Note: the PDK is modified. The flow below ran on IHP SG13G2 with a modified .lib file, in which the cells' delays, pin capacitances and power were randomly rescaled. The results are therefore not those of the original IHP SG13G2. The other PDK files (.lef, .gds, wire RC) are unchanged.

`src/rtl/store_narrow_unit_pkg.sv`:
```
`default_nettype none
// ============================================================================
// Module      : store_narrow_unit_pkg
// Description : Shared encodings for the store narrowing unit: store size
//               codes, byte-lane masks and issue-FSM state constants.
// Revision    : 1.0 - initial release
// ============================================================================
package store_narrow_unit_pkg;

    // Store size encoding as delivered by the execute stage
    localparam logic [1:0] SZ_BYTE = 2'b00;
    localparam logic [1:0] SZ_HALF = 2'b01;
    localparam logic [1:0] SZ_WORD = 2'b10;
    localparam logic [1:0] SZ_RSVD = 2'b11;

    // Byte-lane masks before shifting to the address offset
    localparam logic [3:0] MASK_BYTE = 4'b0001;
    localparam logic [3:0] MASK_HALF = 4'b0011;
    localparam logic [3:0] MASK_WORD = 4'b1111;
    localparam logic [3:0] MASK_NONE = 4'b0000;

    // Issue FSM states
    localparam logic [0:0] ISSUE0 = 1'b0;
    localparam logic [0:0] ISSUE1 = 1'b1;

    // Unshifted byte-enable mask for a size code
    function automatic logic [3:0] size_mask(input logic [1:0] size);
        case (size)
            SZ_BYTE: size_mask = MASK_BYTE;
            SZ_HALF: size_mask = MASK_HALF;
            SZ_WORD: size_mask = MASK_WORD;
            default: size_mask = MASK_NONE;
        endcase
    endfunction

endpackage
`default_nettype wire

```
`src/rtl/store_lane_format.sv`:
```
`default_nettype none
// ============================================================================
// Module      : store_lane_format
// Description : Combinational store formatter. Narrows register data to the
//               requested size, shifts it onto the byte lanes selected by the
//               address offset and produces byte enables. With macro
//               STORE_SPLIT_EN defined, word-crossing stores produce a second
//               beat; otherwise misaligned half/word stores are flagged.
// Revision    : 1.0 - initial release
// ============================================================================
module store_lane_format
    import store_narrow_unit_pkg::*;
#(
    parameter int AW = 32
) (
    input  logic [AW-1:0] addr,
    input  logic [31:0]   data,
    input  logic [1:0]    size,
    output logic [AW-3:0] beat0_word,
    output logic [31:0]   beat0_data,
    output logic [3:0]    beat0_be,
`ifdef STORE_SPLIT_EN
    output logic [AW-3:0] beat1_word,
    output logic [31:0]   beat1_data,
    output logic [3:0]    beat1_be,
    output logic          two_beat,
`endif
    output logic          misaligned
);

    logic [1:0]  w_off;
    logic [3:0]  w_mask;
    logic [31:0] w_data_n;

    assign w_off      = addr[1:0];
    assign w_mask     = size_mask(size);
    assign beat0_word = addr[AW-1:2];

    // Keep only the bytes the store size actually writes
    always_comb begin
        case (size)
            SZ_BYTE: w_data_n = {24'b0, data[7:0]};
            SZ_HALF: w_data_n = {16'b0, data[15:0]};
            SZ_WORD: w_data_n = data;
            default: w_data_n = 32'b0;
        endcase
    end

`ifdef STORE_SPLIT_EN
    logic [63:0] w_shift;
    logic [7:0]  w_en;

    // Lanes that spill past byte 3 belong to the next word
    assign w_shift    = {32'b0, w_data_n} << {w_off, 3'b000};
    assign w_en       = {4'b0, w_mask} << w_off;
    assign beat0_data = w_shift[31:0];
    assign beat0_be   = w_en[3:0];
    assign beat1_data = w_shift[63:32];
    assign beat1_be   = w_en[7:4];
    assign two_beat   = |w_en[7:4];
    assign beat1_word = addr[AW-1:2] + {{(AW-3){1'b0}}, 1'b1};
    assign misaligned = (size == SZ_RSVD);
`else
    // Legal stores never leave the word, so truncating the shift is exact
    assign beat0_data = w_data_n << {w_off, 3'b000};
    assign beat0_be   = w_mask << w_off;
    assign misaligned = (size == SZ_RSVD)
                      || ((size == SZ_HALF) && addr[0])
                      || ((size == SZ_WORD) && (w_off != 2'b00));
`endif

endmodule
`default_nettype wire

```
`src/rtl/store_narrow_unit.sv`:
```
`default_nettype none
// ============================================================================
// Module      : store_narrow_unit
// Description : Store narrowing unit with a small store buffer. Formats
//               execute-stage stores onto byte lanes, queues them and issues
//               word-aligned beats to the data-memory write port. Misaligned
//               stores are accepted, dropped and reported.
//               Optional macro STORE_SPLIT_EN: misaligned half/word stores
//               are split into one or two aligned beats.
// Revision    : 1.0 - initial release
// ============================================================================
module store_narrow_unit
    import store_narrow_unit_pkg::*;
#(
    parameter int DEPTH = 2,
    parameter int AW    = 32
) (
    input  logic          clk,
    input  logic          reset,
    input  logic          req_valid,
    output logic          req_ready,
    input  logic [AW-1:0] req_addr,
    input  logic [31:0]   req_data,
    input  logic [1:0]    req_size,
    output logic          mem_valid,
    input  logic          mem_ready,
    output logic [AW-1:0] mem_addr,
    output logic [31:0]   mem_wdata,
    output logic [3:0]    mem_be,
    output logic          misalign,
    output logic [AW-1:0] misalign_addr,
    output logic          busy
);

    localparam int PW = $clog2(DEPTH);
    localparam int CW = PW + 1;

    // Formatter outputs
    logic [AW-3:0] w_b0_word;
    logic [31:0]   w_b0_data;
    logic [3:0]    w_b0_be;
    logic          w_misaligned;

    // Store buffer storage and control
    logic [AW-3:0] r_b0_word [DEPTH];
    logic [31:0]   r_b0_data [DEPTH];
    logic [3:0]    r_b0_be   [DEPTH];
    logic [PW-1:0] r_wr_ptr;
    logic [PW-1:0] r_rd_ptr;
    logic [CW-1:0] r_count;
    logic          r_misalign;
    logic [AW-1:0] r_misalign_addr;

    logic w_full;
    logic w_empty;
    logic w_accept;
    logic w_push;
    logic w_pop;
    logic w_beat_done;
    logic w_head_two;
    logic w_in_issue1;

`ifdef STORE_SPLIT_EN
    logic [AW-3:0] w_b1_word;
    logic [31:0]   w_b1_data;
    logic [3:0]    w_b1_be;
    logic          w_two_beat;
    logic [AW-3:0] r_b1_word [DEPTH];
    logic [31:0]   r_b1_data [DEPTH];
    logic [3:0]    r_b1_be   [DEPTH];
    logic          r_two_beat [DEPTH];
    logic [0:0]    r_state;
`endif

    store_lane_format #(
        .AW (AW)
    ) u_format (
        .addr       (req_addr),
        .data       (req_data),
        .size       (req_size),
        .beat0_word (w_b0_word),
        .beat0_data (w_b0_data),
        .beat0_be   (w_b0_be),
`ifdef STORE_SPLIT_EN
        .beat1_word (w_b1_word),
        .beat1_data (w_b1_data),
        .beat1_be   (w_b1_be),
        .two_beat   (w_two_beat),
`endif
        .misaligned (w_misaligned)
    );

    assign w_full      = (r_count == CW'(DEPTH));
    assign w_empty     = (r_count == '0);
    assign req_ready   = !w_full;
    assign w_accept    = req_valid && req_ready;
    assign w_push      = w_accept && !w_misaligned;
    assign mem_valid   = !w_empty;
    assign w_beat_done = mem_valid && mem_ready;
    // An entry leaves the buffer only after its last beat is taken
    assign w_pop       = w_beat_done && (w_in_issue1 || !w_head_two);
    assign busy        = (r_count != '0) || mem_valid;
    assign misalign      = r_misalign;
    assign misalign_addr = r_misalign_addr;

`ifdef STORE_SPLIT_EN
    assign w_head_two  = r_two_beat[r_rd_ptr];
    assign w_in_issue1 = (r_state == ISSUE1);
`else
    assign w_head_two  = 1'b0;
    assign w_in_issue1 = 1'b0;
`endif

    // Buffer payload write at the tail; storage needs no reset
    always_ff @(posedge clk) begin
        if (w_push) begin
            r_b0_word[r_wr_ptr] <= w_b0_word;
            r_b0_data[r_wr_ptr] <= w_b0_data;
            r_b0_be[r_wr_ptr]   <= w_b0_be;
`ifdef STORE_SPLIT_EN
            r_b1_word[r_wr_ptr]  <= w_b1_word;
            r_b1_data[r_wr_ptr]  <= w_b1_data;
            r_b1_be[r_wr_ptr]    <= w_b1_be;
            r_two_beat[r_wr_ptr] <= w_two_beat;
`endif
        end
    end

    // Buffer pointers and occupancy
    always_ff @(posedge clk) begin
        if (reset) begin
            r_wr_ptr <= '0;
            r_rd_ptr <= '0;
            r_count  <= '0;
        end else begin
            if (w_push) begin
                r_wr_ptr <= r_wr_ptr + PW'(1);
            end
            if (w_pop) begin
                r_rd_ptr <= r_rd_ptr + PW'(1);
            end
            case ({w_push, w_pop})
                2'b10:   r_count <= r_count + CW'(1);
                2'b01:   r_count <= r_count - CW'(1);
                default: r_count <= r_count;
            endcase
        end
    end

`ifdef STORE_SPLIT_EN
    // Issue FSM: second beat of a word-crossing store follows the first
    always_ff @(posedge clk) begin
        if (reset) begin
            r_state <= ISSUE0;
        end else begin
            case (r_state)
                ISSUE0:  if (w_beat_done && w_head_two) r_state <= ISSUE1;
                ISSUE1:  if (mem_ready) r_state <= ISSUE0;
                default: r_state <= ISSUE0;
            endcase
        end
    end
`endif

    // Present the current head beat; zero when idle so idle outputs are clean
    always_comb begin
        mem_addr  = '0;
        mem_wdata = '0;
        mem_be    = '0;
        if (mem_valid) begin
`ifdef STORE_SPLIT_EN
            if (w_in_issue1) begin
                mem_addr  = {r_b1_word[r_rd_ptr], 2'b00};
                mem_wdata = r_b1_data[r_rd_ptr];
                mem_be    = r_b1_be[r_rd_ptr];
            end else
`endif
            begin
                mem_addr  = {r_b0_word[r_rd_ptr], 2'b00};
                mem_wdata = r_b0_data[r_rd_ptr];
                mem_be    = r_b0_be[r_rd_ptr];
            end
        end
    end

    // One-cycle error pulse and capture of the rejected address
    always_ff @(posedge clk) begin
        if (reset) begin
            r_misalign      <= 1'b0;
            r_misalign_addr <= '0;
        end else begin
            r_misalign <= w_accept && w_misaligned;
            if (w_accept && w_misaligned) begin
                r_misalign_addr <= req_addr;
            end
        end
    end

endmodule
`default_nettype wire

```
`config.mk`:
```
export PLATFORM = ihp-sg13g2
export DESIGN_NAME = store_narrow_unit
export DESIGN_NICKNAME = d
export VERILOG_FILES = /design/src/rtl/store_narrow_unit_pkg.sv /design/src/rtl/store_lane_format.sv /design/src/rtl/store_narrow_unit.sv
export SDC_FILE = /design/constraint.sdc
export NUM_CORES = 1
export LEC_CHECK = 0
export BUFFER_PORTS_ARGS = -buffer_cell sg13g2_buf_2
export CORE_UTILIZATION = 55
export DETAILED_ROUTE_END_ITERATION = 6
export LIB_FILES = /design/modified/sg13g2_stdcell_typ_1p20V_25C.lib
export PLACE_DENSITY_LB_ADDON = 0.3
export SKIP_LAST_GASP = 1
export SLEW_MARGIN = 20
export SYNTH_ARGS = -nofsm -noshare
export SYNTH_HDL_FRONTEND = slang
export SYNTH_SLANG_ARGS = --single-unit
```
`constraint.sdc`:
```
create_clock -name clk -period 2.15 [get_ports clk]
set_input_delay 0.1075 -clock clk [delete_from_list [all_inputs] [get_ports clk]]
set_output_delay 0.1075 -clock clk [all_outputs]
set_load 0.03 [all_outputs]
```
`ihp-sg13g2_excerpts/config.mk`:
```
# Some lines of ihp-sg13g2/config.mk
# A value set with ?= is a default, which the design's own settings replace.
export DONT_USE_CELLS += \
sg13g2_lgcp_1 \
sg13g2_sighold \
sg13g2_slgcp_1 \
sg13g2_dfrbp_2
export CORE_MARGIN ?= 17.5
export PLACE_DENSITY ?= 0.65
export MIN_ROUTING_LAYER    ?= Metal2
export MAX_ROUTING_LAYER    ?= Metal5
```
`ihp-sg13g2_excerpts/tech.lef`:
```
# Some lines of ihp-sg13g2/lef/sg13g2_tech.lef
LAYER Metal2
  TYPE ROUTING ;
  DIRECTION VERTICAL ;
  PITCH 0.48 ;
  WIDTH 0.20 ;
END Metal2
LAYER Metal3
  TYPE ROUTING ;
  DIRECTION HORIZONTAL ;
  PITCH 0.42 ;
  WIDTH 0.20 ;
END Metal3
LAYER Metal4
  TYPE ROUTING ;
  DIRECTION VERTICAL ;
  PITCH 0.48 ;
  WIDTH 0.20 ;
END Metal4
LAYER Metal5
  TYPE ROUTING ;
  DIRECTION HORIZONTAL ;
  PITCH 0.42 ;
  WIDTH 0.20 ;
END Metal5
# Some lines of ihp-sg13g2/lef/sg13g2_stdcell.lef
SITE CoreSite
  CLASS CORE ;
  SIZE 0.48 BY 3.78 ;
END CoreSite
```
`ihp-sg13g2_excerpts/setRC.tcl`:
```
# Some lines of ihp-sg13g2/setRC.tcl
# kohm/um and pF/um, for estimates until the routed wires are extracted.
set_layer_rc -layer Metal2 -resistance 2.53519E-03 -capacitance 1.69121E-04
set_layer_rc -layer Metal3 -resistance 1.54329E-03 -capacitance 1.82832E-04
set_layer_rc -layer Metal4 -resistance 6.31424E-04 -capacitance 1.66454E-04
set_layer_rc -layer Metal5 -resistance 6.84051E-04 -capacitance 8.57431E-05
set_wire_rc -signal -resistance 2.07259E-03 -capacitance 1.73072E-04
set_wire_rc -clock -resistance 2.48603E-03 -capacitance 1.44812E-04
```
`ihp-sg13g2_excerpts/modified/cells.lib`:
```
/* Modified .lib (not the original IHP SG13G2 values) */
/* Excerpt of the modified library that the flow read. Cells: for some kinds of gate, the type with
   the most instances after synthesis of run 1. It also covers part of the worst setup path after
   synthesis of run 1. Some of that path's arcs have their delay table, with only the index points
   near the path's slews and loads. Of an arc's conditions, only those that set its delay on the
   path are kept. The other tables are samples, cut to their first index points. Other cells,
   attributes and tables are omitted. */
/* /design/modified/sg13g2_stdcell_typ_1p20V_25C.lib (modified) */
library (sg13g2_stdcell_typ_1p20V_25C) {
  delay_model : table_lookup;
  capacitive_load_unit (1,pf);
  leakage_power_unit : "1pW";
  time_unit : "1ns";
  voltage_unit : "1V";
  nom_voltage : 1.2;
  power_lut_template (POWER_7x7ds1) {
    variable_1 : input_transition_time;
    variable_2 : total_output_net_capacitance;
  }
  lu_table_template (TIMING_DELAY_7x7ds1) {
    variable_1 : input_net_transition;
    variable_2 : total_output_net_capacitance;
  }
  power_lut_template (passive_POWER_7x1ds1) {
    variable_1 : input_transition_time;
  }
  cell (sg13g2_a21oi_1) {
    area : 9.072;
    cell_leakage_power : 82.4234;
    pin (Y) {
      direction : "output";
      function : "!((A1*A2)+B1)";
      internal_power () {
        related_pin : "B1";
        rise_power (POWER_7x7ds1) {
          index_1 ("0.0186, 0.0966");
          index_2 ("0.001, 0.0234");
          values ( \
            "0.00224888, 0.00269757", \
            "0.00218927, 0.00244801" \
          );
        }
      }
    }
    pin (A1) {
      direction : "input";
      capacitance : 0.00443046;
    }
    pin (A2) {
      direction : "input";
      capacitance : 0.00448275;
    }
    pin (B1) {
      direction : "input";
      capacitance : 0.00423109;
    }
  }
  cell (sg13g2_a21oi_2) {
    area : 14.5152;
    pin (Y) {
      direction : "output";
      function : "!((A1*A2)+B1)";
      timing () {
        related_pin : "A2";
        timing_sense : negative_unate;
        timing_type : combinational;
        cell_rise (TIMING_DELAY_7x7ds1) {
          index_1 ("0.0186, 0.0966");
          index_2 ("0.001, 0.0468");
          values ( \
            "0.0428361, 0.156007", \
            "0.0659808, 0.183839" \
          );
        }
      }
    }
    pin (A1) {
      direction : "input";
      capacitance : 0.00854517;
    }
    pin (A2) {
      direction : "input";
      capacitance : 0.00893801;
    }
    pin (B1) {
      direction : "input";
      capacitance : 0.00829096;
    }
  }
  cell (sg13g2_and2_1) {
    area : 9.072;
    cell_leakage_power : 122.473;
    pin (X) {
      direction : "output";
      function : "(A*B)";
      timing () {
        related_pin : "A";
        timing_sense : positive_unate;
        timing_type : combinational;
        cell_rise (TIMING_DELAY_7x7ds1) {
          index_1 ("0.0186, 0.0966");
          index_2 ("0.001, 0.0234, 0.039");
          values ( \
            "0.0596677, 0.121574, 0.160907", \
            "0.0886385, 0.151421, 0.190685" \
          );
        }
      }
    }
    pin (A) {
      direction : "input";
      capacitance : 0.00355958;
    }
    pin (B) {
      direction : "input";
      capacitance : 0.00355057;
    }
  }
  cell (sg13g2_buf_1) {
    area : 7.2576;
    cell_leakage_power : 66.1902;
    pin (X) {
      direction : "output";
      function : "A";
    }
    pin (A) {
      direction : "input";
      capacitance : 0.002535;
    }
  }
  cell (sg13g2_buf_16) {
    area : 45.36;
    pin (X) {
      direction : "output";
      function : "A";
      timing () {
        related_pin : "A";
        timing_sense : positive_unate;
        timing_type : combinational;
        cell_fall (TIMING_DELAY_7x7ds1) {
          index_1 ("0.0186, 0.0966");
          index_2 ("0.001, 0.3744");
          values ( \
            "0.0486046, 0.0997612", \
            "0.0771209, 0.129274" \
          );
        }
      }
    }
    pin (A) {
      direction : "input";
      capacitance : 0.0190959;
    }
  }
  cell (sg13g2_buf_2) {
    area : 9.072;
    pin (X) {
      direction : "output";
      function : "A";
      timing () {
        related_pin : "A";
        timing_sense : positive_unate;
        timing_type : combinational;
        cell_fall (TIMING_DELAY_7x7ds1) {
          index_1 ("0.0186, 0.0966");
          index_2 ("0.001, 0.0468, 0.078");
          values ( \
            "0.0470067, 0.0943774, 0.121434", \
            "0.0749431, 0.123315, 0.150436" \
          );
        }
      }
    }
    pin (A) {
      direction : "input";
      capacitance : 0.00293357;
    }
  }
  cell (sg13g2_buf_8) {
    area : 23.5872;
    pin (X) {
      direction : "output";
      function : "A";
      timing () {
        related_pin : "A";
        timing_sense : positive_unate;
        timing_type : combinational;
        cell_fall (TIMING_DELAY_7x7ds1) {
          index_1 ("0.0186, 0.0966, 0.174");
          index_2 ("0.001, 0.1872");
          values ( \
            "0.0485414, 0.0990097", \
            "0.0771525, 0.128552", \
            "0.0962015, 0.149268" \
          );
        }
      }
    }
    pin (A) {
      direction : "input";
      capacitance : 0.00959367;
    }
  }
  cell (sg13g2_dfrbpq_1) {
    area : 48.9888;
    cell_leakage_power : 316.52;
    pin (Q) {
      direction : "output";
      function : "IQ";
      timing () {
        related_pin : "CLK";
        timing_sense : non_unate;
        timing_type : rising_edge;
        cell_rise (TIMING_DELAY_7x7ds1) {
          index_1 ("0.0186, 0.0966, 0.174");
          index_2 ("0.001, 0.0234");
          values ( \
            "0.101603, 0.144011", \
            "0.126024, 0.168806", \
            "0.142709, 0.185413" \
          );
        }
      }
    }
    pin (CLK) {
      direction : "input";
      capacitance : 0.00312974;
      internal_power () {
        rise_power (passive_POWER_7x1ds1) {
          index_1 ("0.0186, 0.0966");
          values ( \
            "0.0108259, 0.0104473" \
          );
        }
      }
    }
    pin (D) {
      direction : "input";
      capacitance : 0.00160417;
    }
    pin (RESET_B) {
      direction : "input";
      capacitance : 0.00574793;
    }
    ff (IQ,IQN) {
      clear : "RESET_B'";
      clocked_on : "CLK";
      next_state : "D";
    }
  }
  cell (sg13g2_inv_1) {
    area : 5.4432;
    cell_leakage_power : 32.7617;
    pin (Y) {
      direction : "output";
      function : "!(A)";
      timing () {
        related_pin : "A";
        timing_sense : negative_unate;
        timing_type : combinational;
        cell_rise (TIMING_DELAY_7x7ds1) {
          index_1 ("0.0186, 0.0966, 0.174");
          index_2 ("0.001, 0.0234");
          values ( \
            "0.0156292, 0.0645216", \
            "0.0302734, 0.096808", \
            "0.0375891, 0.122383" \
          );
        }
      }
    }
    pin (A) {
      direction : "input";
      capacitance : 0.00301082;
    }
  }
  cell (sg13g2_mux2_1) {
    area : 18.144;
    cell_leakage_power : 145.34;
    pin (X) {
      direction : "output";
      function : "(!S*A0)+(S*A1)";
      timing () {
        related_pin : "S";
        timing_sense : negative_unate;
        timing_type : combinational;
        when : "(A0 * !A1)";
        cell_rise (TIMING_DELAY_7x7ds1) {
          index_1 ("0.0186, 0.0966");
          index_2 ("0.001, 0.0234");
          values ( \
            "0.122496, 0.195892", \
            "0.157795, 0.231302" \
          );
        }
      }
      internal_power () {
        related_pin : "S";
        rise_power (POWER_7x7ds1) {
          index_1 ("0.0186, 0.0966, 0.174");
          index_2 ("0.001, 0.0234");
          values ( \
            "0.00971214, 0.0101194", \
            "0.00961441, 0.010001", \
            "0.00958103, 0.00989186" \
          );
        }
      }
    }
    pin (A0) {
      direction : "input";
      capacitance : 0.00339227;
    }
    pin (A1) {
      direction : "input";
      capacitance : 0.00351922;
    }
    pin (S) {
      direction : "input";
      capacitance : 0.00616138;
    }
  }
  cell (sg13g2_nand2_1) {
    area : 7.2576;
    cell_leakage_power : 77.1833;
    pin (Y) {
      direction : "output";
      function : "!(A*B)";
    }
    pin (A) {
      direction : "input";
      capacitance : 0.0032611;
    }
    pin (B) {
      direction : "input";
      capacitance : 0.00336528;
    }
  }
  cell (sg13g2_nand3_1) {
    area : 9.072;
    pin (Y) {
      direction : "output";
      function : "!(A*B*C)";
      timing () {
        related_pin : "C";
        timing_sense : negative_unate;
        timing_type : combinational;
        cell_fall (TIMING_DELAY_7x7ds1) {
          index_1 ("0.0186, 0.0966, 0.174");
          index_2 ("0.001, 0.0234");
          values ( \
            "0.0640092, 0.215615", \
            "0.09284, 0.250615", \
            "0.111876, 0.280205" \
          );
        }
      }
    }
    pin (A) {
      direction : "input";
      capacitance : 0.00325414;
    }
    pin (B) {
      direction : "input";
      capacitance : 0.00340072;
    }
    pin (C) {
      direction : "input";
      capacitance : 0.00336646;
    }
  }
  cell (sg13g2_nor3_1) {
    area : 9.072;
    cell_leakage_power : 63.7063;
    pin (Y) {
      direction : "output";
      function : "!(A+B+C)";
      timing () {
        related_pin : "A";
        timing_sense : negative_unate;
        timing_type : combinational;
        cell_rise (TIMING_DELAY_7x7ds1) {
          index_1 ("0.0186, 0.0966");
          index_2 ("0.001, 0.0234");
          values ( \
            "0.0898169, 0.322454", \
            "0.119738, 0.354491" \
          );
        }
      }
    }
    pin (A) {
      direction : "input";
      capacitance : 0.00340241;
    }
    pin (B) {
      direction : "input";
      capacitance : 0.00341515;
    }
    pin (C) {
      direction : "input";
      capacitance : 0.0032756;
    }
  }
  cell (sg13g2_o21ai_1) {
    area : 9.072;
    cell_leakage_power : 105.111;
    pin (Y) {
      direction : "output";
      function : "!((A1+A2)*B1)";
      timing () {
        related_pin : "A1";
        timing_sense : negative_unate;
        timing_type : combinational;
        cell_rise (TIMING_DELAY_7x7ds1) {
          index_1 ("0.0186, 0.0966, 0.174");
          index_2 ("0.001, 0.0234");
          values ( \
            "0.0741941, 0.248226", \
            "0.105837, 0.284196", \
            "0.126411, 0.314979" \
          );
        }
      }
    }
    pin (A1) {
      direction : "input";
      capacitance : 0.00438302;
    }
    pin (A2) {
      direction : "input";
      capacitance : 0.00434278;
    }
    pin (B1) {
      direction : "input";
      capacitance : 0.00417252;
    }
  }
  cell (sg13g2_or3_1) {
    area : 12.7008;
    cell_leakage_power : 81.6884;
    pin (X) {
      direction : "output";
      function : "(A+B+C)";
      timing () {
        related_pin : "A";
        timing_sense : positive_unate;
        timing_type : combinational;
        cell_fall (TIMING_DELAY_7x7ds1) {
          index_1 ("0.0186, 0.0966");
          index_2 ("0.001, 0.0234");
          values ( \
            "0.155569, 0.243254", \
            "0.187168, 0.275034" \
          );
        }
      }
    }
    pin (A) {
      direction : "input";
      capacitance : 0.00370975;
    }
    pin (B) {
      direction : "input";
      capacitance : 0.00361451;
    }
    pin (C) {
      direction : "input";
      capacitance : 0.0034364;
    }
  }
  cell (sg13g2_tiehi) {
    area : 7.2576;
    cell_leakage_power : 44.7109;
    pin (L_HI) {
      direction : "output";
      function : "1";
    }
  }
  cell (sg13g2_xnor2_1) {
    area : 14.5152;
    cell_leakage_power : 163.604;
    pin (Y) {
      direction : "output";
      function : "!(A^B)";
      timing () {
        related_pin : "A";
        timing_sense : non_unate;
        timing_type : combinational;
        cell_rise (TIMING_DELAY_7x7ds1) {
          index_1 ("0.0186, 0.0966");
          index_2 ("0.001, 0.0234, 0.039");
          values ( \
            "0.0538521, 0.184551, 0.273584", \
            "0.0811184, 0.216397, 0.30579" \
          );
        }
      }
    }
    pin (A) {
      direction : "input";
      capacitance : 0.00674615;
    }
    pin (B) {
      direction : "input";
      capacitance : 0.00610597;
    }
  }
}
```
The following results are with the modified .lib, not the original.
### Cells and area after synthesis of run 1, for the excerpt's cell types

Instances and area
* dfrbpq_1: number 170, total area 8328.1 sq um
* mux2_1: number 141, total area 2558.3 sq um
* nand2_1: number 139, total area 1008.8 sq um
* a21oi_1: number 112, total area 1016.1 sq um
* buf_1: number 43, total area 312.1 sq um
* nand3_1: number 40, total area 362.9 sq um
* o21ai_1: number 13, total area 117.9 sq um
* and2_1: number 11, total area 99.8 sq um
* buf_16: number 9, total area 408.2 sq um
* nor3_1: number 9, total area 81.6 sq um
* buf_2: number 6, total area 54.4 sq um
* buf_8: number 5, total area 117.9 sq um
* inv_1: number 5, total area 27.2 sq um
* a21oi_2: number 1, total area 14.5 sq um
* xnor2_1: number 1, total area 14.5 sq um
* or3_1: number 1, total area 12.7 sq um
* tiehi: number 1, total area 7.3 sq um
* types not in the excerpt (16): number 114, total area 1143.0 sq um
* total: number 821, total area 15685.5 sq um

### Worst setup path after synthesis of run 1, arc by arc

Ideal clock, no wire load.

* kind: input -> register
* input arrival: 0.1075 ns

Arcs
* buf_8: timing arc A -> X, edge in and out fall -> fall, slew at the input 0.0000 ns, fanout 8, load 0.0301 pF, cell delay 0.0496 ns, output arrival 0.1571 ns
* or3_1: timing arc A -> X, edge in and out fall -> fall, slew at the input 0.0202 ns, fanout 3, load 0.0165 pF, cell delay 0.2168 ns, output arrival 0.3738 ns
* a21oi_2: timing arc A2 -> Y, edge in and out fall -> rise, slew at the input 0.0872 ns, fanout 3, load 0.0117 pF, cell delay 0.0905 ns, output arrival 0.4644 ns
* nand3_1: timing arc C -> Y, edge in and out rise -> fall, slew at the input 0.0661 ns, fanout 1, load 0.0029 pF, cell delay 0.0946 ns, output arrival 0.5590 ns
* buf_2: timing arc A -> X, edge in and out fall -> fall, slew at the input 0.0695 ns, fanout 3, load 0.0267 pF, cell delay 0.0922 ns, output arrival 0.6512 ns
* buf_16: timing arc A -> X, edge in and out fall -> fall, slew at the input 0.0416 ns, fanout 10, load 0.1117 pF, cell delay 0.0723 ns, output arrival 0.7235 ns
* buf_16: timing arc A -> X, edge in and out fall -> fall, slew at the input 0.0287 ns, fanout 10, load 0.0610 pF, cell delay 0.0605 ns, output arrival 0.7840 ns
* mux2_1: timing arc S -> X, edge in and out fall -> rise, slew at the input 0.0213 ns, fanout 1, load 0.0016 pF, cell delay 0.1256 ns, output arrival 0.9097 ns

* arrival: 0.9097 ns
* required time: 2.0730 ns
* slack: 1.1633 ns

The following results are with the modified .lib, not the original.
==> summary.txt, run 1 <==
Clock Power Share = 36.2%
dpl ws = 0.641 ns
Simple-Gate Fraction of Synth Area = 16.1%
Worst EP arrival = 1.40 ns
XOR/XNOR share of the synthesized area = 0.185%
crit path launch = r_count[0]$_SDFFE_PP0P_
Die Ht = 204 um
Switching Share = 19.4%
final worst slack = 0.639 ns
final setup fails = 0
Final Hold Vio Count = 0
GR Overflow Total = 0
Synth Register Bits = 170
status = finished, violations left
io pins = 174
Placed Area = 18,100 um^2
complex-gate fraction of the synthesized area = 7.56%
Lkg Pwr = 461 nW
CP endpoint kind = output port
Hold WC Path Type = primary input to flop
WP data required = 2.04 ns
Antenna diodes = 0
Seq/Total Area, Yosys = 53.1%
reg-to-reg startpoint = r_count[1]$_SDFFE_PP0P_
worst hold path startpoint = mem_ready
Wirelength per Cell = 25.9 um
Iteration-0 DRC Markers = 400
Tcrit/Tclk final = 70.3%
Hold Crit Depth = 3
power per cell area = 499 nW/um^2
Worst-Margin Slew = 0.499 ns
Setup crit start kind = flop
TritonCTS Sinks = 170
setup TNS = 0 ns
synth top area cells = dfrbpq_1, mux2_1, a21oi_1
most common cell after layout, fill and taps aside = buf_2
Distinct cells, synth = 33
max cap viols = 0
unrepaired setup endpoints after global routing = false
die width = 204 um
initial antenna violation count = 0
failing checks = max-fanout violations
global-route wire length before repair = 50.2 mm
Yosys top cell by area = dfrbpq_1
Synth Cell Area = 15,700 um^2
Skew-Pair Late Insertion Delay = 0.29 ns
Final Core Density = 72.2%
Fillers = 1,223
Final ANT Viol Nets = 0
Syn. warnings = 1
Seq pwr share = 51.7%
largest net degree at the start of global routing = 17
max-fanout violation count = 1
HPWL after DPL = 25.5 mm
most frequent cells in the layout = buf_2, dfrbpq_1, tiehi
total number of vias = 6,928
gpl congestion = 0.530
DR pass1 iterations = 4
Slew Viols, Final = 0
Gate power share = 12.0%
crit path max fanout = 8
GRT Util Overall = 10.5%
largest family of logic cells by synthesized area = multiplexers
vias in the first global route = 7,195
Layout area overhead = 29.0%
critical path type = flop to output port
fmax = 662 MHz
multiplexer share of the synthesized area = 16.3%
Finished Cell Area = 20,200 um^2
CTS tree = done
initial core utilization = 56.0%
DRC errors left = 0
drt total wl = 33.0 mm
nets@finish = 1,336
Worst-path clk slew = 0.02 ns
Switch Pwr = 1.95 mW
Pint = 8.13 mW
CTS Root Cell = buf_8
share of cells above drive strength 1 = 18.3%
drt via density = 5.44
CTS Buf Count = 49
share of the synthesized area in the top cell type = 53.1%
# rows = 44
cell count after synthesis = 821
Rel. slew slack = 80.1%
synthesized area per cell = 19.1 um^2
fin crit period = 1.51 ns
IO Port Bufs = 171
Well Taps = 0
Clock H-tree levels = 5
Clock Skew = 0.00600 ns
Reg2Reg Depth = 8
Bufs on Longest Clock Path = 3
DIE AREA = 41,600 um^2
Core ar. = 28,000 um^2
cts repair resizes = 0
VDD IR max = 0.0124 V
-- stage by stage --
stage | hold slack, ns | power, mW | std cells
floorplan | 0.202 | 6.08 | 991
global placement | 0.214 | 6.36 | 1183
detailed placement | 0.220 | 6.41 | 1183
CTS | 0.0330 | 10.1 | 1274
global route | 0.0404 | 10.4 | 1274
finish | 0.0469 | 10.1 | 1274
-- worst paths after layout --
path                               endpoint  slack, ns
min                 r_count[0]$_SDFFE_PP0P_       0.05
max reg2reg  misalign_addr[20]$_SDFFE_PP0P_       0.67
max                           mem_wdata[27]       0.64
min reg2reg   misalign_addr[5]$_SDFFE_PP0P_       0.23
-- what timing repair did --
item                      4_1_cts  5_1_grt
setup buffers                   0        0
hold buffers                   32        0
hold endpoints to repair       75        0
-- area by class of cell --
class,count,area [um^2],area share (%)
inverter,5,27.2,0.135
multi-input combinational,573,6310,31.2
timing repair buffer,295,2760,13.6
clock buffer,49,1500,7.44
sequential,170,8330,41.2
tie,172,1250,6.17
clock inverter,10,54.4,0.269
-- cells in the mapped netlist --
| cell | number |
|---|---|
| a21o_1 | 1 |
| a21oi_1 | 112 |
| a21oi_2 | 1 |
| a221oi_1 | 1 |
| a22oi_1 | 1 |
| and2_1 | 11 |
| buf_1 | 43 |
| buf_16 | 9 |
| buf_2 | 6 |
| buf_4 | 8 |
| buf_8 | 5 |
| dfrbpq_1 | 170 |
| inv_1 | 5 |
| mux2_1 | 141 |
| nand2_1 | 139 |
| nand2b_1 | 74 |
| nand3_1 | 40 |
| nand3b_1 | 11 |
| nand4_1 | 1 |
| nor2_1 | 6 |
| nor2_2 | 1 |
| nor2b_1 | 4 |
| nor2b_2 | 1 |
| nor3_1 | 9 |
| nor4_1 | 1 |
| nor4_2 | 1 |
| o21ai_1 | 13 |
| or2_1 | 1 |
| or3_1 | 1 |
| tiehi | 1 |
| tielo | 1 |
| xnor2_1 | 1 |
| xor2_1 | 1 |
-- worst max-delay path, cell delays in order (launching register included) --
cell and delay (ns):
dfrbpq_1 0.14, nor2_1 0.41, buf_1 0.18, buf_2 0.12
buf_2 0.12, a21oi_1 0.06, buf_2 0.10
-- kinds of logic (layout without fill, tap and decap cells) --
family,after synthesis,in the layout
flip-flops,170,170
AO/OA/AOI/OAI,129,129
buffers and inverters,76,359
multiplexers,141,141
other,2,172
AND/OR/NAND/NOR,301,301
XOR/XNOR,2,2
-- power groups by stage --
stage / combinational, mW / clock, mW / sequential (mW)
after floorplan: 0.881 / 0 / 5.19
after global placement: 1.13 / 0 / 5.23
after detailed placement: 1.16 / 0 / 5.25
after CTS: 1.21 / 3.68 / 5.23
after global routing: 1.32 / 3.84 / 5.26
final: 1.21 / 3.65 / 5.22
-- state kept, by name, indices dropped and copies added (netlist names), named ones only --
signal,flops
r_b0_data,64
r_b0_word,60
misalign_addr,32
r_b0_be,8
r_count,2
misalign,1
r_rd_ptr,1
r_wr_ptr,1
-- layer usage --
metal	wire, um	global-route usage, %	part of all wire, %
Metal5	46	0	0.14
Metal4	1140	0.353	3.4
Metal3	14200	16.4	43
Metal2	17700	26.5	53
Note: power is estimated with default switching activity, not from simulation.
==> run 2: changes to the inputs <==
- clock period: 2.15 -> 1.6 ns (I/O delays scaled with it)
The following results are with the modified .lib, not the original.
==> summary.txt, run 2 (synthesis gave the netlist of run 1 again) <==
status = finished, violations left (unchanged)
failing checks = max-fanout violations (unchanged)
power per cell area = 668 nW/um^2 (was 499 nW/um^2)
Final Core Density = 72.3% (was 72.2%)
reg-to-reg startpoint = r_count[1]$_SDFFE_PP0P_ (unchanged)
Clock H-tree levels = 5 (unchanged)
Hold Crit Depth = 3 (unchanged)
DIE AREA = 41,600 um^2 (unchanged)
Placed Cells = 1,187 (was 1,183)
max-fanout violation count = 1 (unchanged)
largest net degree at the start of global routing = 17 (unchanged)
max cap viols = 0 (unchanged)
drt total wl = 32.2 mm (was 33.0 mm)
setup TNS = 0 ns (unchanged)
Final Hold Vio Count = 0 (unchanged)
Final ANT Viol Nets = 0 (unchanged)
Core ar. = 28,000 um^2 (unchanged)
unrepaired setup endpoints after global routing = false (unchanged)
crit path max fanout = 8 (unchanged)
Metal3 wire length = 13.8 mm (was 14.2 mm)
HPWL after DPL = 24.7 mm (was 25.5 mm)
drt via density = 5.33 (was 5.44)
Worst-Margin Slew = 0.442 ns (was 0.499 ns)
TritonCTS Sinks = 170 (unchanged)
vias in the first global route = 7,150 (was 7,195)
DR pass1 iterations = 4 (unchanged)
nets@finish = 1,340 (was 1,336)
Worst-path clk slew = 0.02 ns (about the same)
r2r setup slk = 0.17 ns (was 0.67 ns)
most flop-heavy register = r_b0_data (unchanged)
Worst EP arrival = 1.64 ns (was 1.40 ns)
critical path type = flop to flop (was flop to output port)
DRC errors left = 0 (unchanged)
Metal4 Wirelength = 583 um (was 1.14 mm)
gpl congestion = 0.524 (was 0.530)
setup repair bufs after CTS = 0 (unchanged)
Die Ht = 204 um (unchanged)
Rel. slew slack = 82.4% (was 80.1%)
Clock Skew = 0.00994 ns (was 0.00600 ns)
global-route wire length before repair = 49.6 mm (was 50.2 mm)
Antenna diodes = 0 (unchanged)
io pins = 174 (unchanged)
Reg2Reg Depth = 7 (was 8)
most frequent cells in the layout = buf_2, dfrbpq_1, tiehi (unchanged)
Tcrit/Tclk final = 89.3%
IO Port Bufs = 171 (unchanged)
GR Overflow Total = 0 (unchanged)
Well Taps = 0 (unchanged)
Slew Viols, Final = 0 (unchanged)
max FFs per register = 64 (unchanged)
final worst slack = 0.171 ns (was 0.639 ns)
CTS tree = done (unchanged)
Bufs on Longest Clock Path = 3 (unchanged)
worst hold path startpoint = mem_ready (unchanged)
CTS Buf Count = 49 (unchanged)
share of cells above drive strength 1 = 18.1% (was 18.3%)
GRT Util Overall = 10.4% (was 10.5%)
dpl ws = 0.271 ns (was 0.641 ns)
initial core utilization = 56.0% (unchanged)
Setup crit start kind = flop (unchanged)
CP endpoint kind = flop (was output port)
initial antenna violation count = 0 (unchanged)
Wirelength per Cell = 25.2 um (was 25.9 um)
CTS Root Cell = buf_8 (unchanged)
most common cell after layout, fill and taps aside = buf_2 (unchanged)
WP data required = 1.81 ns (was 2.04 ns)
# rows = 44 (unchanged)
final std cells w/o fill = 1,278 (was 1,274)
overall power = 13.5 mW (was 10.1 mW)
total number of vias = 6,815 (was 6,928)
fin crit period = 1.43 ns
Lkg Pwr = 461 nW (about the same)
DRT Metal2 WL = 17.8 mm (was 17.7 mm)
Hold WC Path Type = primary input to flop (unchanged)
hold path endpoint = r_count[0]$_SDFFE_PP0P_ (unchanged)
fmax = 700 MHz
final setup fails = 0 (unchanged)
die width = 204 um (unchanged)
Layout area overhead = 29.1% (was 29.0%)
Skew-Pair Late Insertion Delay = 0.29 ns (about the same)
R2R Path End = misalign_addr[20]$_SDFFE_PP0P_ (unchanged)
VDD IR max = 0.00780 V (was 0.0124 V)
Iteration-0 DRC Markers = 317 (was 400)
==> run 2: changes by cell type in the layout (fill, tap and decap cells not counted), sizes merged <==
cell	delta
buf	+4
==> run 2: worst max-delay path, stage by stage, from the launching register on <==
cell,delay [ns]
dfrbpq_1,0.12
nor2b_2,0.13
nor4_2,0.39
buf_4,0.20
buf_1,0.09
nand2_1,0.07
a21oi_1,0.06
dlygate4sd3_1,0.29
==> run 2: area by class of cell <==
cell class | count | area, um^2
fill | 1215 | 7760
multi-input combinational | 573 | 6310
tie | 172 | 1250
clock inverter | 10 | 54.4
inverter | 5 | 27.2
sequential | 170 | 8330
timing repair buffer | 299 | 2790
clock buffer | 49 | 1500
==> run 2: worst max path at each step <==
stage | end | slack, ns | start | cells past startpoint
floorplan | misalign_addr[1]$_SDFFE_PP0P_ | 0.64 | r_count[1]$_SDFFE_PP0P_ | 5
global placement | misalign_addr[10]$_SDFFE_PP0P_ | 0.32 | r_count[1]$_SDFFE_PP0P_ | 6
detailed placement | r_b0_word[1][5]$_DFFE_PP_ | 0.27 | req_addr[0] | 7
CTS | misalign_addr[20]$_SDFFE_PP0P_ | 0.16 | r_count[1]$_SDFFE_PP0P_ | 7
global route | misalign_addr[20]$_SDFFE_PP0P_ | 0.04 | r_count[1]$_SDFFE_PP0P_ | 7
finish | misalign_addr[20]$_SDFFE_PP0P_ | 0.17 | r_count[1]$_SDFFE_PP0P_ | 7
==> run 2: stage by stage <==
stage	hold WS, ns	cell area [um^2]
after floorplan	0.174	16900
after global placement	0.214	18200
after detailed placement	0.216	18200
after CTS	0.00272	20300
after global routing	0.0294	20300
final	0.0182	20300
==> run 2: routing by layer <==
metal	part of all wire (%)	global-route usage, %
Metal2	55	26.7
Metal3	43	15.8
Metal4	1.8	0.118
Metal5	0	0
==> run 2: report_power, final <==
group,internal [mW],switching [mW]
logic,0.834,0.794
clock network,3.39,1.51
registers,6.70,0.311
==> run 2: what timing repair did <==
action / in CTS / in global routing
hold buffers: 32 / 0
gates resized for setup: 0 / 0
hold endpoints to repair: 90 / 0
==> run 3: changes to the inputs <==
--- a/config.mk
+++ b/config.mk
@@ -11,3 +11,4 @@
 export LIB_FILES = /design/modified/sg13g2_stdcell_typ_1p20V_25C.lib
-export PLACE_DENSITY_LB_ADDON = 0.3
+export PLACE_DENSITY_LB_ADDON = 0.1
+export RECOVER_POWER = 50
 export SKIP_LAST_GASP = 1
--- a/constraint.sdc
+++ b/constraint.sdc
@@ -3,2 +3,2 @@
 set_output_delay 0.08 -clock clk [all_outputs]
-set_load 0.03 [all_outputs]
+set_load 0.1 [all_outputs]
The following results are with the modified .lib, not the original.
==> summary.txt, run 3 (synthesis gave the netlist of run 1 again) <==
status = finished, violations left (unchanged)
failing checks = max-fanout violations (unchanged)
Bufs on Longest Clock Path = 3 (unchanged)
Finished Cell Area = 20,200 um^2 (was 20,300 um^2)
power per cell area = 690 nW/um^2 (was 668 nW/um^2)
IO Port Bufs = 171 (unchanged)
critical path type = flop to flop (unchanged)
drt via density = 5.24 (was 5.33)
Clock Skew = 0.00533 ns (was 0.00994 ns)
Layout area overhead = 28.7% (was 29.1%)
Final Hold Vio Count = 0 (unchanged)
Clock Power Share = 35.3% (was 36.2%)
vias in the first global route = 7,222 (was 7,150)
Hold WC Path Type = primary input to flop (unchanged)
gpl congestion = 0.534 (was 0.524)
DRC errors left = 0 (unchanged)
Seq pwr share = 50.3% (was 51.8%)
CP bufs+invs = 3 (unchanged)
most frequent cells in the layout = dfrbpq_1, tiehi, mux2_1 (was buf_2, dfrbpq_1, tiehi)
largest net degree at the start of global routing = 17 (unchanged)
CTS tree = done (unchanged)
cts repair resizes = 0 (unchanged)
initial antenna violation count = 0 (unchanged)
Well Taps = 0 (unchanged)
DIE AREA = 41,600 um^2 (unchanged)
Fillers = 1,254 (was 1,215)
setup repair bufs after CTS = 0 (unchanged)
Wirelength per Cell = 24.7 um (was 25.2 um)
Placed Area = 18,200 um^2 (about the same)
Gate power share = 14.4% (was 12.0%)
global-route wire length before repair = 48.7 mm (was 49.6 mm)
Final Core Density = 72.0% (was 72.3%)
hold_ws = 0.0614 ns (was 0.0182 ns)
biggest cell delay along the critical path = 0.59 ns (was 0.39 ns)
crit path max fanout = 8 (unchanged)
initial core utilization = 56.0% (unchanged)
HPWL after DPL = 24.2 mm (was 24.7 mm)
Stages on worst setup path = 7 (unchanged)
most flop-heavy register = r_b0_data (unchanged)
slowest cell on the critical path = nand4_1 (was nor4_2)
io pins = 174 (unchanged)
fmax = 709 MHz (was 700 MHz)
Switch Pwr = 3.00 mW (was 2.61 mW)
Slew Viols, Final = 0 (unchanged)
die width = 204 um (unchanged)
Pint = 10.9 mW (about the same)
Reg2Reg Depth = 7 (unchanged)
Die Ht = 204 um (unchanged)
DR pass1 iterations = 4 (unchanged)
CTS Root Cell = buf_8 (unchanged)
dpl ws = 0.130 ns (was 0.271 ns)
Core ar. = 28,000 um^2 (unchanged)
Worst EP arrival = 1.61 ns (was 1.64 ns)
final setup fails = 0 (unchanged)
max-fanout violation count = 1 (unchanged)
drt total wl = 31.5 mm (was 32.2 mm)
Worst-Margin Slew = 0.723 ns (was 0.442 ns)
CP cell instances = nor2b_2 -> inv_1 -> nand4_1 -> buf_2 -> buf_1 -> nand2_1 -> a21oi_1 (was nor2b_2 -> nor4_2 -> buf_4 -> buf_1 -> nand2_1 -> a21oi_1 -> dlygate4sd3_1)
Setup crit start kind = flop (unchanged)
max cap viols = 0 (unchanged)
VDD IR max = 0.0124 V (was 0.00780 V)
WP data required = 1.80 ns (was 1.81 ns)
total number of vias = 6,691 (was 6,815)
final worst slack = 0.190 ns (was 0.171 ns)
Antenna diodes = 0 (unchanged)
Switching Share = 21.6% (was 19.3%)
Hold Crit Depth = 3 (unchanged)
setup TNS = 0 ns (unchanged)
GRT Util Overall = 10.1% (was 10.4%)
Skew-Pair Late Insertion Delay = 0.29 ns (about the same)
unrepaired setup endpoints after global routing = false (unchanged)
# rows = 44 (unchanged)
Iteration-0 DRC Markers = 273 (was 317)
final std cells w/o fill = 1,277 (was 1,278)
TritonCTS Sinks = 170 (unchanged)
Rel. slew slack = 71.2% (was 82.4%)
Placed Cells = 1,186 (was 1,187)
GR Overflow Total = 0 (unchanged)
max FFs per register = 64 (unchanged)
CP endpoint kind = flop (unchanged)
CTS Buf Count = 49 (unchanged)
Crit path max-delay family = simple AND/OR/NAND/NOR gates (unchanged)
nets@finish = 1,339 (was 1,340)
Clock H-tree levels = 5 (unchanged)
share of cells above drive strength 1 = 15.0% (was 18.1%)
Lkg Pwr = 457 nW (was 461 nW)
overall power = 13.9 mW (was 13.5 mW)
Final ANT Viol Nets = 0 (unchanged)
fin crit period = 1.41 ns (was 1.43 ns)
Tcrit/Tclk final = 88.1% (was 89.3%)
Worst-path clk slew = 0.02 ns (about the same)
## run 3: per-layer routing
layer	vias up	wire, um	share of wire (%)	global-route usage, %
Metal4	0	530	1.7	0
Metal5	-	0	0	0
Metal3	77	13600	43	15.6
Metal1	3653	-	-	-
Metal2	2961	17400	55	26.0
## run 3: path summary, 6_finish.rpt
kind,from,slack [ns],endpoint
worst min register to register,misalign_addr[10]$_SDFFE_PP0P_,0.22,misalign_addr[10]$_SDFFE_PP0P_
worst max-delay path,r_count[1]$_SDFFE_PP0P_,0.19,misalign_addr[31]$_SDFFE_PP0P_
worst max register to register,r_count[1]$_SDFFE_PP0P_,0.19,misalign_addr[31]$_SDFFE_PP0P_
worst min-delay path,req_data[0],0.06,r_b0_data[0][0]$_DFFE_PP_
## run 3: repair_timing
item | in CTS | in global routing
endpoints found under the hold margin | 91 | 0
setup endpoints to repair | 0 | 2
hold buffers | 32 | 0
## run 3: cell type report
class	count	area, um^2	share of cell area [%]
multi-input cells	573	6310	31.3
tie cells	172	1250	6.19
flip-flops and latches	170	8330	41.3
inverters	5	27.2	0.135
clock inverters	10	54.4	0.270
clock buffers	49	1500	7.45
repair buffers	298	2710	13.4
## run 3: worst min-delay path, stage by stage
cell	delay (ns)
buf_2	0.06
and2_1	0.07
mux2_1	0.11
## run 3: power by group through the flow
stage / Combinational [mW] / Sequential (mW) / Clock (mW)
finish: 2.00 / 7.00 / 4.91
global route: 2.15 / 7.07 / 5.16
CTS: 2.02 / 7.01 / 4.96
detailed placement: 1.95 / 7.05 / 0
global placement: 1.93 / 7.03 / 0
floorplan: 1.48 / 7.08 / 0
